## config.mk

```make
export PLATFORM = ihp-sg13g2
export DESIGN_NAME = flash_address_controller
export DESIGN_NICKNAME = d
export VERILOG_FILES = /design/src/rtl/flash_address_controller.sv
export SDC_FILE = /design/constraint.sdc
export NUM_CORES = 1
export LEC_CHECK = 0
export BUFFER_PORTS_ARGS = -buffer_cell sg13g2_buf_2
export CORE_MARGIN = 25
export CORE_UTILIZATION = 52
export CTS_BUF_LIST = sg13g2_buf_8 sg13g2_buf_16
export CTS_CLUSTER_DIAMETER = 150
export CTS_CLUSTER_SIZE = 7
export DETAILED_ROUTE_END_ITERATION = 7
export HOLD_SLACK_MARGIN = 0.06
export PLACE_DENSITY = 0.8
export SETUP_SLACK_MARGIN = 0.02
export SLEW_MARGIN = 20
export SYNTH_ARGS = -nofsm -noshare
export SYNTH_HDL_FRONTEND = slang
export SYNTH_SLANG_ARGS = --single-unit
export TNS_END_PERCENT = 10
```

## constraint.sdc

```tcl
create_clock -name clk -period 1.5 [get_ports clk]
set_clock_uncertainty 0.2 [all_clocks]
set_input_delay 0.15 -clock clk [delete_from_list [all_inputs] [get_ports clk]]
set_output_delay 0.15 -clock clk [all_outputs]
set_load 0.03 [all_outputs]
```

## src/rtl/flash_address_controller.sv

```systemverilog
// flash_address_controller: produces the flash word address for audio playback and steps it
// on each address_change pulse from the flash reader. Keyboard commands pick the direction and
// request restarts; both take effect only on word boundaries.
//
// Optional feature macro: ADDR_LOOP_EN
//   defined   -> boundary steps wrap to the opposite end of the region, done tied 0
//   undefined -> boundary steps hold the address and raise done until restart/reversal

module flash_address_controller #(
  parameter int unsigned           ADDR_W     = 23,
  parameter logic [ADDR_W-1:0]     START_ADDR = ADDR_W'(23'h000000),
  parameter logic [ADDR_W-1:0]     END_ADDR   = ADDR_W'(23'h07FFFF)
) (
  input  logic              clk,
  input  logic              rst_n,
  input  logic              address_change,
  input  logic              kybrd_forward,
  input  logic              kybrd_backward,
  input  logic              kybrd_restart,
  output logic [ADDR_W-1:0] flsh_address,
  output logic              direction,
  output logic              restart_pending,
  output logic              wrapped,
  output logic              done
);

  localparam logic [ADDR_W-1:0] Span = END_ADDR - START_ADDR;

  logic [ADDR_W-1:0] addr_q, addr_d;
  logic              dir_q, dir_d;
  logic              pending_q, pending_d;
  logic              wrapped_q, wrapped_d;
  logic [ADDR_W-1:0] offset;
  logic              in_range;
  logic              at_boundary;

`ifndef ADDR_LOOP_EN
  logic              done_q, done_d;
  logic              blocked;
`endif

  // Range check via offset from the region start avoids constant compares when START is 0.
  always_comb begin
    offset      = addr_q - START_ADDR;
    in_range    = (offset <= Span);
    at_boundary = dir_d ? (addr_q == START_ADDR) : (addr_q == END_ADDR);
  end

`ifndef ADDR_LOOP_EN
  // Stepping is frozen at the boundary unless the same cycle reverses direction.
  always_comb begin
    blocked = done_q && (dir_d == dir_q);
  end
`endif

  // Next-state: direction, restart bookkeeping and the address step.
  always_comb begin
    dir_d     = dir_q;
    addr_d    = addr_q;
    pending_d = pending_q;
    wrapped_d = 1'b0;
`ifndef ADDR_LOOP_EN
    done_d    = done_q;
`endif

    // Simultaneous forward and backward cancel out.
    if (kybrd_forward && !kybrd_backward) begin
      dir_d = 1'b0;
    end else if (kybrd_backward && !kybrd_forward) begin
      dir_d = 1'b1;
    end

`ifndef ADDR_LOOP_EN
    // Reversing away from the boundary releases the hold.
    if (done_q && (dir_d != dir_q)) begin
      done_d = 1'b0;
    end
`endif

    if (address_change) begin
      if (pending_q || kybrd_restart) begin
        addr_d    = dir_d ? END_ADDR : START_ADDR;
        pending_d = 1'b0;
`ifndef ADDR_LOOP_EN
        done_d    = 1'b0;
`endif
      end else if (!in_range) begin
        addr_d = START_ADDR;
`ifdef ADDR_LOOP_EN
      end else if (at_boundary) begin
        addr_d    = dir_d ? END_ADDR : START_ADDR;
        wrapped_d = 1'b1;
      end else begin
        addr_d = dir_d ? (addr_q - 1'b1) : (addr_q + 1'b1);
      end
`else
      end else if (!blocked) begin
        if (at_boundary) begin
          done_d    = 1'b1;
          wrapped_d = 1'b1;
        end else begin
          addr_d = dir_d ? (addr_q - 1'b1) : (addr_q + 1'b1);
        end
      end
`endif
    end else if (kybrd_restart) begin
      pending_d = 1'b1;
    end
  end

  // State registers with asynchronous active-low reset.
  always_ff @(posedge clk or negedge rst_n) begin
    if (!rst_n) begin
      addr_q    <= START_ADDR;
      dir_q     <= 1'b0;
      pending_q <= 1'b0;
      wrapped_q <= 1'b0;
    end else begin
      addr_q    <= addr_d;
      dir_q     <= dir_d;
      pending_q <= pending_d;
      wrapped_q <= wrapped_d;
    end
  end

`ifndef ADDR_LOOP_EN
  // Boundary hold flag.
  always_ff @(posedge clk or negedge rst_n) begin
    if (!rst_n) begin
      done_q <= 1'b0;
    end else begin
      done_q <= done_d;
    end
  end
`endif

  // Outputs come straight from registers.
  always_comb begin
    flsh_address    = addr_q;
    direction       = dir_q;
    restart_pending = pending_q;
    wrapped         = wrapped_q;
`ifdef ADDR_LOOP_EN
    done            = 1'b0;
`else
    done            = done_q;
`endif
  end

endmodule

```

==> results_dict.tcl, run 1 <==
set metrics [dict create \
    comb_power_share_pct 35.8 \
    timing.hold.ws_ns 0.143 \
    core-area_um2 6480 \
    rows 21 \
    cts_tree "done" \
    finalSetupViolations 20 \
    routed_wl_um 9540 \
    cp.required_ns 1.32 \
    maxCapViolCount 0 \
    drtAntennaViolNets 0 \
    rr_startpoint "flsh_address[2]" \
    vias 2491 \
    p_switching_uw 753 \
    drv_slew 0 \
    dp.cells 359 \
    status "complete, but fails checks" \
    ys_top_cells_by_area "dfrbpq_1, o21ai_1, a21oi_1" \
    syn2layout_area_growth_pct 38.1 \
    die_h_um 132 \
    period_share_pct 107 \
    reg2reg_slack_ns -0.11 \
    netlist.area_leader.share_pct 34.6 \
    insertion_delay_ns 0.14 \
    cts_root_buf "buf_8" \
    critPathKind "flip-flop to flip-flop" \
    drv_fanout 0 \
    ys_types 33 \
    hold_viol 0 \
    antenna_found_initial 0 \
    swShare_pct 31.1 \
    finalSetupTns_ns -1.20 \
    io_buffers 32 \
    hp-start "flsh_address[21]" \
    p_leak_nw 139 \
    overflow 0 \
    wl_per_cell_um 25.0 \
    yosys.area.top_type "dfrbpq_1" \
    vias_per_cell 6.54 \
    metal3WireLength_um 4110 \
    finalCriticalPeriod_ns 1.61 \
    syn-num-nets 265 \
    numCtsBuffers 5 \
    dieArea_um2 17600 \
    nWellTaps 0 \
    grt_pass1_wl_um 14800 \
    ioPinCount 33 \
    clock_sink_count 25 \
    max_freq_mhz 621 \
    grt.total_usage_pct 7.16 \
    nets 386 \
    power_frac_seq_pct 46.8 \
    worst_pin_slew_ns 0.255 \
    drc_errors 0 \
    fillers 289 \
    p_per_area_nw_per_um2 495 \
    cts-htree-levels 2 \
    layout.cells.non_filler 381 \
    worstRegToRegCells 9 \
    reg2reg_to "flsh_address[0]" \
    design_area_um2 4890 \
    cts_buffer_depth 2 \
    critPathMaxFanout 6 \
    placed_cell_area_um2 4450 \
    die_width_um 132 \
    failed_checks "negative setup slack" \
    vdd_drop_max_mv 4.64 \
    rsz0062_at_grt "yes" \
    p_clk_share_pct 17.4 \
    route.metal4.wl_um 948 \
    hold_end "flsh_address[21]" \
    worstSetupEndpointType "flip-flop" \
    p_int_mw 1.67 \
    critPathArrivalTime_ns 1.43 \
    mappedNetlistArea_um2 3540 \
    slew_headroom_pct 89.8 \
    diodes 0 \
    start_util_pct 54.6 \
    gp_congestion 0.545 \
    synth_seq_area_share_pct 34.6 \
    hold-path-cell-count 1 \
    final_util_pct 75.4 \
    critPathLaunchType "flip-flop" \
    drt_iter0_markers 247 \
    finalPower_mw 2.42 \
    wl_metal2_um 4470 \
    final_cell_mix "buf_1, o21ai_1, buf_2, nor2_1, a21oi_1" \
    ys_warn_count 1 \
    cts.clk_slew.worst_paths_ns 0.03 \
    grt_pass1_vias 2392 \
    synth_seq_cells 25 \
    syn_inst 259 \
    drt_pass1_iterations 5 \
    drive_gt1_share_pct 25.7 \
    syn_area_per_cell_um2 13.7 \
    layout_commonest_cell "buf_1" \
    dp_slack_ns -0.0777 \
    min_path_type "flip-flop to flip-flop" \
    fin_ws_ns -0.110 \
    dp_hpwl_um 6920 \
    grt_max_degree 9 \
]
==> power groups by stage <==
stage	logic (mW)	clock network (mW)	registers [mW]
after CTS	0.827	0.426	1.13
final	0.866	0.421	1.13
after floorplan	0.330	0	1.27
after detailed placement	0.799	0	1.14
after global placement	0.786	0	1.13
after global routing	0.940	0.454	1.14
==> cell type report <==
| class | count | area [µm²] | area share, % |
|---|---|---|---|
| clock buffer | 5 | 118 | 2.41 |
| clock inverter | 3 | 16.3 | 0.334 |
| sequential | 25 | 1250 | 25.5 |
| timing repair buffer | 132 | 1350 | 27.6 |
| multi-input combinational | 208 | 2110 | 43.2 |
| inverter | 8 | 45.4 | 0.928 |
==> critical path: stages, from the launching register on <==
cell and delay [ns]:
dfrbpq_2 0.20, nand4_1 0.17, or4_1 0.23, a21oi_2 0.08, nand4_1 0.11, nand3_1 0.08, buf_1 0.10, buf_8 0.09
buf_2 0.08, mux2_1 0.15
==> how the worst max path moves through the flow <==
stage	startpoint	to	slack, ns	cells past startpoint
after CTS	flsh_address[0]	flsh_address[2]	-0.03	9
after detailed placement	flsh_address[5]	flsh_address[4]	-0.08	9
after floorplan	flsh_address[8]	flsh_address[0]	-0.10	10
after global routing	flsh_address[10]	flsh_address[8]	-0.21	9
after global placement	flsh_address[2]	flsh_address[4]	-0.08	9
final	flsh_address[2]	flsh_address[0]	-0.11	9
==> cells by family (layout without fill, tap and decap cells) <==
kind of cell    after synthesis  count (layout)  synth area share, %
simple gates                122             122                 32.3
compound gates               77              77                 20.2
buf+inv                      26             148                 8.46
flops                        25              25                 34.6
mux                           7               7                 3.59
xor+xnor                      2               2                0.821
==> routing by layer <==
layer	GRT usage [%]	share of wire (%)
Metal4	0.236	9.9
Metal3	11.0	43
Metal5	0	0.073
Metal2	18.2	47
==> sequential cells by signal, indices dropped and copies added, names as in the netlist <==
register	flops
wrapped	1
direction	1
restart_pending	1
flsh_address	21
done	1
==> cell usage after synthesis <==
| cell | instances |
|---|---|
| o21ai_1 | 42 |
| a21oi_1 | 29 |
| nor2_1 | 29 |
| dfrbpq_1 | 25 |
| nor3_1 | 15 |
| nand2_1 | 14 |
| nand3_1 | 11 |
| buf_1 | 10 |
| nand2b_1 | 8 |
| nand4_1 | 8 |
| inv_1 | 7 |
| mux2_1 | 7 |
| nor4_1 | 7 |
| and2_1 | 6 |
| buf_8 | 5 |
| a22oi_1 | 4 |
| nor2b_1 | 4 |
| nor3_2 | 4 |
| or2_1 | 4 |
| and3_1 | 3 |
| and4_1 | 2 |
| buf_2 | 2 |
| or3_1 | 2 |
| xnor2_1 | 2 |
| a21o_1 | 1 |
| a221oi_1 | 1 |
| buf_16 | 1 |
| inv_2 | 1 |
| nand2_2 | 1 |
| nand2b_2 | 1 |
| nand3b_1 | 1 |
| nor4_2 | 1 |
| or4_1 | 1 |
==> repair_timing <==
| action | CTS | global route |
|---|---|---|
| resized for setup | 11 | 13 |
| setup buffers | 5 | 7 |
| setup endpoints to repair | 20 | 21 |
| endpoints found under the hold margin | 9 | 0 |
| pin swaps | 17 | 7 |
| gates cloned | 0 | 0 |
| hold buffers | 3 | 0 |
Note: power is estimated with default switching activity, not from simulation.
==> run 2: changes to the inputs <==
--- a/config.mk
+++ b/config.mk
@@ -6,7 +6,7 @@
 export NUM_CORES = 1
 export LEC_CHECK = 0
 export BUFFER_PORTS_ARGS = -buffer_cell sg13g2_buf_2
-export CORE_MARGIN = 25
+export CORE_MARGIN = 20
 export CORE_UTILIZATION = 52
 export CTS_BUF_LIST = sg13g2_buf_8 sg13g2_buf_16
 export CTS_CLUSTER_DIAMETER = 150
==> run 2 against run 1 <==
Against the previous run:
- the run still ends with negative setup slack unresolved
- count of clock-buffer cells in the layout unchanged
- sequential power about the same
- worst setup slack worse by 0.027 ns
- clock power up 1%
- cell area down 2.8%
- fmax down 1.6%
- register-to-register slack worse by 0.03 ns
- power down 1.3%
- combinational power down 4.2%
- wire length down 0.92%
- critical endpoint is now flsh_address[17]
- largest cell class unchanged
==> results_dict.tcl, run 2 (synthesized netlist as in run 1, its figures left out) <==
set metrics [dict create \
    status "complete, but fails checks" \
    failed_checks "negative setup slack" \
    drv_slew 0 \
    start_util_pct 54.3 \
    fillers 300 \
    cp_top_family "simple AND/OR/NAND/NOR gates" \
    dieArea_um2 15000 \
    crit_path_cell_trace "nor3_2, and4_2, a22oi_1, nand3b_1, nand3_1, buf_4, buf_2, a21oi_1, nand2b_1" \
    rr_startpoint "flsh_address[5]" \
    grt_max_degree 9 \
    cts.clk_slew.worst_paths_ns 0.03 \
    rsz0062_at_grt "yes" \
    worstSetupEndpoint "flsh_address[17]" \
    drtAntennaViolNets 0 \
    io_buffers 32 \
    cts_root_buf "buf_8" \
    cp.depth 9 \
    cts-htree-levels 2 \
    die_h_um 122 \
    reg2reg_slack_ns -0.14 \
    diodes 0 \
    drc_errors 0 \
    hold_viol 0 \
    finalCriticalPeriod_ns 1.64 \
    critPathMaxFanout 5 \
    p_per_area_nw_per_um2 503 \
    die_width_um 122 \
    gp_congestion 0.528 \
    slew_headroom_pct 90.7 \
    min_path_type "flip-flop to flip-flop" \
    timing.hold.ws_ns 0.154 \
    largest_reg_flops 21 \
    drt_pass1_iterations 4 \
    critPathKind "flip-flop to flip-flop" \
    critPathArrivalTime_ns 1.45 \
    path_buf_inv 2 \
    worstSetupEndpointType "flip-flop" \
    layout_commonest_cell "buf_1" \
    cp_slowest_stage_delay_ns 0.23 \
    dp_hpwl_um 6610 \
    cp.required_ns 1.31 \
    numCtsBuffers 5 \
    overflow 0 \
    grt.total_usage_pct 8.02 \
    fin_ws_ns -0.137 \
    vias 2520 \
    vias_per_cell 6.60 \
    finalSetupViolations 19 \
    clock_sink_count 25 \
    hp-start "restart_pending" \
    final_cell_mix "buf_1, buf_2, o21ai_1, nor2_1, a21oi_1" \
    rows 21 \
    grt_pass1_wl_um 14000 \
    p_leak_nw 145 \
    crit_start "flsh_address[5]" \
    vdd_drop_max_mv 3.81 \
    core-area_um2 6520 \
    drv_fanout 0 \
    worstRegToRegCells 9 \
    routed_wl_um 9450 \
    final_util_pct 72.9 \
    ioPinCount 33 \
    critPathLaunchType "flip-flop" \
    nWellTaps 0 \
    antenna_found_initial 0 \
    drive_gt1_share_pct 24.9 \
    crit_slowest_cell "and4_2" \
    cts_buffer_depth 2 \
    nets 387 \
    drt_iter0_markers 219 \
    syn2layout_area_growth_pct 34.2 \
    maxCapViolCount 0 \
    insertion_delay_ns 0.15 \
    period_share_pct 109 \
    cts_tree "done" \
    reg2reg_to "flsh_address[17]" \
    wl_per_cell_um 24.7 \
    max_freq_mhz 611 \
    worst_pin_slew_ns 0.234 \
    grt_pass1_vias 2271 \
]
==> run 2: cell types whose count changed in the layout (fill, tap and decap cells not counted), moves of 2 or more <==
cell     change
buf_1        +3
buf_16       -2
buf_2        +6
buf_4        -3
buf_8        -3
nand2_1      -2
nand2_2      +2
==> run 2: worst min path at each step <==
stage | cells after the start | endpoint
floorplan | 1 | flsh_address[19]
global placement | 2 | flsh_address[19]
detailed placement | 2 | flsh_address[19]
CTS | 2 | flsh_address[15]
global route | 2 | flsh_address[15]
finish | 2 | restart_pending
==> run 2: through the flow <==
stage,setup TNS [ns],instances,total power [mW],worst slack (ns),cell area [µm²]
global route,-3.14,382,2.50,-0.212,4750
global placement,-1.01,361,1.87,-0.0904,4350
detailed placement,-1.36,361,1.89,-0.103,4350
CTS,-0.0961,379,2.35,-0.0405,4650
floorplan,-1.30,259,1.60,-0.102,3560
finish,-1.57,382,2.39,-0.137,4750
==> run 2: power by group <==
part	switching (mW)	internal, mW
Sequential	0.0668	1.06
Clock	0.173	0.252
Combinational	0.514	0.317
Total	0.753	1.63
==> run 2: cell type report <==
class                   instances  area [µm²]  share of cell area, %
clock buffers                   5         118                   2.48
clock inverters                 3        16.3                  0.344
inverters                       8        45.4                  0.955
multi-input cells             208        2100                   44.3
flip-flops and latches         25        1250                   26.3
repair buffers                133        1220                   25.7
==> run 2: routing by layer <==
| layer | GRT usage (%) | up-vias | wire length [µm] | share of wire (%) |
|---|---|---|---|---|
| Metal1 | - | 1189 | - | - |
| Metal2 | 20.7 | 1146 | 4340 | 46 |
| Metal3 | 12.4 | 179 | 3890 | 41 |
| Metal4 | 0 | 6 | 1140 | 12 |
| Metal5 | 0 | - | 80 | 0.85 |
==> run 2: worst register-to-register path: cells and delay by family, from the launching register on <==
kind                   cells  stage delay (ns)
AO/OA/AOI/OAI              2             0.16
buffers and inverters      2             0.22
flip-flops                 1             0.20
AND/OR/NAND/NOR            5             0.72
==> run 2: timing repair <==
item	in CTS	in global routing
endpoints found under the setup margin	19	21
cloned	0	0
hold buffers	3	0
setup buffers	7	3
gates resized for setup	13	10
pin swaps	5	15
endpoints found under the hold margin	10	0
==> run 3: changes to the inputs <==
--- a/config.mk
+++ b/config.mk
@@ -14,7 +14,6 @@
 export DETAILED_ROUTE_END_ITERATION = 7
 export HOLD_SLACK_MARGIN = 0.06
 export PLACE_DENSITY = 0.8
-export SETUP_SLACK_MARGIN = 0.02
 export SLEW_MARGIN = 20
 export SYNTH_ARGS = -nofsm -noshare
 export SYNTH_HDL_FRONTEND = slang
==> run 3 against run 2 <==
Against the previous run:
- the run still ends with negative setup slack unresolved
- worst setup slack better by 0.013 ns
- count of clock-buffer cells in the layout unchanged
- sequential share of layout area is 0.070 points higher
- critical path depth grew 1
- sequential cell count is the same
- global-route usage increased by 0.060 points
- clock power hardly changed
- combinational power is 0.5% lower
- final cell count fell by 0.26%
- cell area decreased by 0.27%
- wire length decreased by 1.0%
- utilization fell by 0.19 points
==> results_dict.tcl, run 3 (synthesized netlist as in run 1, its figures left out) <==
set metrics [dict create \
    cts_tree "done" \
    drc_errors 0 \
    final_cell_mix "buf_1, buf_2, o21ai_1, nor2_1, a21oi_1" \
    ioPinCount 33 \
    core-area_um2 6520 \
    grt_pass1_wl_um 14100 \
    reg2reg_to "flsh_address[17]" \
    die_h_um 122 \
    drt_pass1_iterations 4 \
    placed_cell_area_um2 4350 \
    overflow 0 \
    layout_commonest_cell "buf_1" \
    busiest_layer "Metal2" \
    worstSetupEndpoint "flsh_address[17]" \
    fin_ws_ns -0.124 \
    p_int_mw 1.63 \
    comb_power_share_pct 34.6 \
    timing.hold.ws_ns 0.156 \
    grt.metal4_usage_pct 0 \
    maxCapViolCount 0 \
    wl_per_cell_um 24.5 \
    antenna_found_initial 0 \
    clock_sink_count 25 \
    drv_slew 0 \
    numCtsBuffers 5 \
    insertion_delay_ns 0.15 \
    max_freq_mhz 616 \
    min_path_type "flip-flop to flip-flop" \
    p_per_area_nw_per_um2 504 \
    cp_slowest_stage_delay_ns 0.19 \
    dp_slack_ns -0.103 \
    worstSetupEndpointType "flip-flop" \
    swShare_pct 31.6 \
    vdd_drop_max_mv 3.68 \
    crit_start "flsh_address[12]" \
    crit_path_cell_trace "buf_1, nand3_1, nor2_1, mux2_1, nand4_1, nand3_1, buf_4, buf_1, a21oi_1, nand2b_1" \
    period_share_pct 108 \
    cp.required_ns 1.32 \
    rows 21 \
    rr_startpoint "flsh_address[12]" \
    p_leak_nw 144 \
    hold_viol 0 \
    use_metal3_pct 12.5 \
    largest_reg_flops 21 \
    critPathMaxFanout 5 \
    cts-htree-levels 2 \
    failed_checks "negative setup slack" \
    p_clk_share_pct 17.9 \
    routed_wl_um 9350 \
    rsz0062_at_grt "yes" \
    drtAntennaViolNets 0 \
    dieArea_um2 15000 \
    vias_per_cell 6.56 \
    grt.total_usage_pct 8.08 \
    start_util_pct 54.3 \
    drt_iter0_markers 169 \
    dp_hpwl_um 6610 \
    nets 386 \
    crit_slowest_cell "dfrbpq_1" \
    grt_pass1_vias 2274 \
    critPathLaunchType "flip-flop" \
    critPathArrivalTime_ns 1.44 \
    use_metal2_pct 20.9 \
    gp_congestion 0.528 \
    diodes 0 \
    slew_headroom_pct 90.8 \
    die_width_um 122 \
    status "complete, but fails checks" \
    critPathKind "flip-flop to flip-flop" \
    finalCriticalPeriod_ns 1.62 \
    cts.clk_slew.worst_paths_ns 0.03 \
    worst_pin_slew_ns 0.231 \
    vias 2501 \
    worstRegToRegCells 10 \
    syn2layout_area_growth_pct 33.8 \
    design_area_um2 4740 \
    io_buffers 32 \
    drv_fanout 0 \
    drive_gt1_share_pct 24.4 \
    p_switching_uw 753 \
    finalSetupViolations 19 \
    reg2reg_slack_ns -0.12 \
    power_frac_seq_pct 47.4 \
    grt_max_degree 9 \
    cts_root_buf "buf_8" \
    cts_buffer_depth 2 \
    nWellTaps 0 \
]
-- run 3: how the worst min path moves through the flow --
| stage | endpoint | depth (start not counted) | from |
|---|---|---|---|
| 3_3_place_gp | flsh_address[19] | 2 | address_change |
| 5_1_grt | flsh_address[15] | 2 | flsh_address[15] |
| 3_5_place_dp | flsh_address[19] | 2 | address_change |
| 6_report | flsh_address[15] | 2 | flsh_address[15] |
| 2_1_floorplan | flsh_address[19] | 1 | address_change |
| 4_1_cts | flsh_address[15] | 2 | flsh_address[15] |
-- run 3: layout make-up --
cell class              count  area [µm²]
multi-input cells         208        2100
fillers                   303        1780
flip-flops and latches     25        1250
repair buffers            132        1210
clock buffers               5         118
inverters                   8        45.4
clock inverters             3        16.3
-- run 3: metrics by stage --
stage,power [mW],instances,utilization (%),TNS [ns]
global route,2.49,381,72.7,-3.47
detailed placement,1.89,361,66.7,-1.36
CTS,2.35,379,71.3,-0.00886
finish,2.39,381,72.7,-1.41
global placement,1.87,361,66.7,-1.01
floorplan,1.60,259,-,-1.30
-- run 3: per-layer routing --
layer | vias up | routed length [µm]
Metal1 | 1187 | -
Metal2 | 1136 | 4230
Metal3 | 172 | 4030
Metal4 | 6 | 1070
Metal5 | - | 19
-- run 3: power groups by stage --
stage / clock network [mW] / registers (mW) / logic, mW
detailed placement: 0 / 1.13 / 0.761
finish: 0.428 / 1.13 / 0.826
floorplan: 0 / 1.27 / 0.330
CTS: 0.431 / 1.13 / 0.789
global route: 0.459 / 1.14 / 0.891
global placement: 0 / 1.13 / 0.744
-- run 3: timing repair --
item	CTS	global route
endpoints found under the hold margin	10	0
hold buffers	3	0
pin swaps	7	16
setup buffers	8	2
endpoints found under the setup margin	19	21
gates resized for setup	12	9
-- run 3: worst max-delay path, delay by kind of cell, from the launching register on --
family	cells	cell delay, ns
and+or+nand+nor	5	0.60
muxes	1	0.13
AOI/OAI and AO/OA	1	0.05
buffers and inverters	3	0.34
DFF	1	0.19
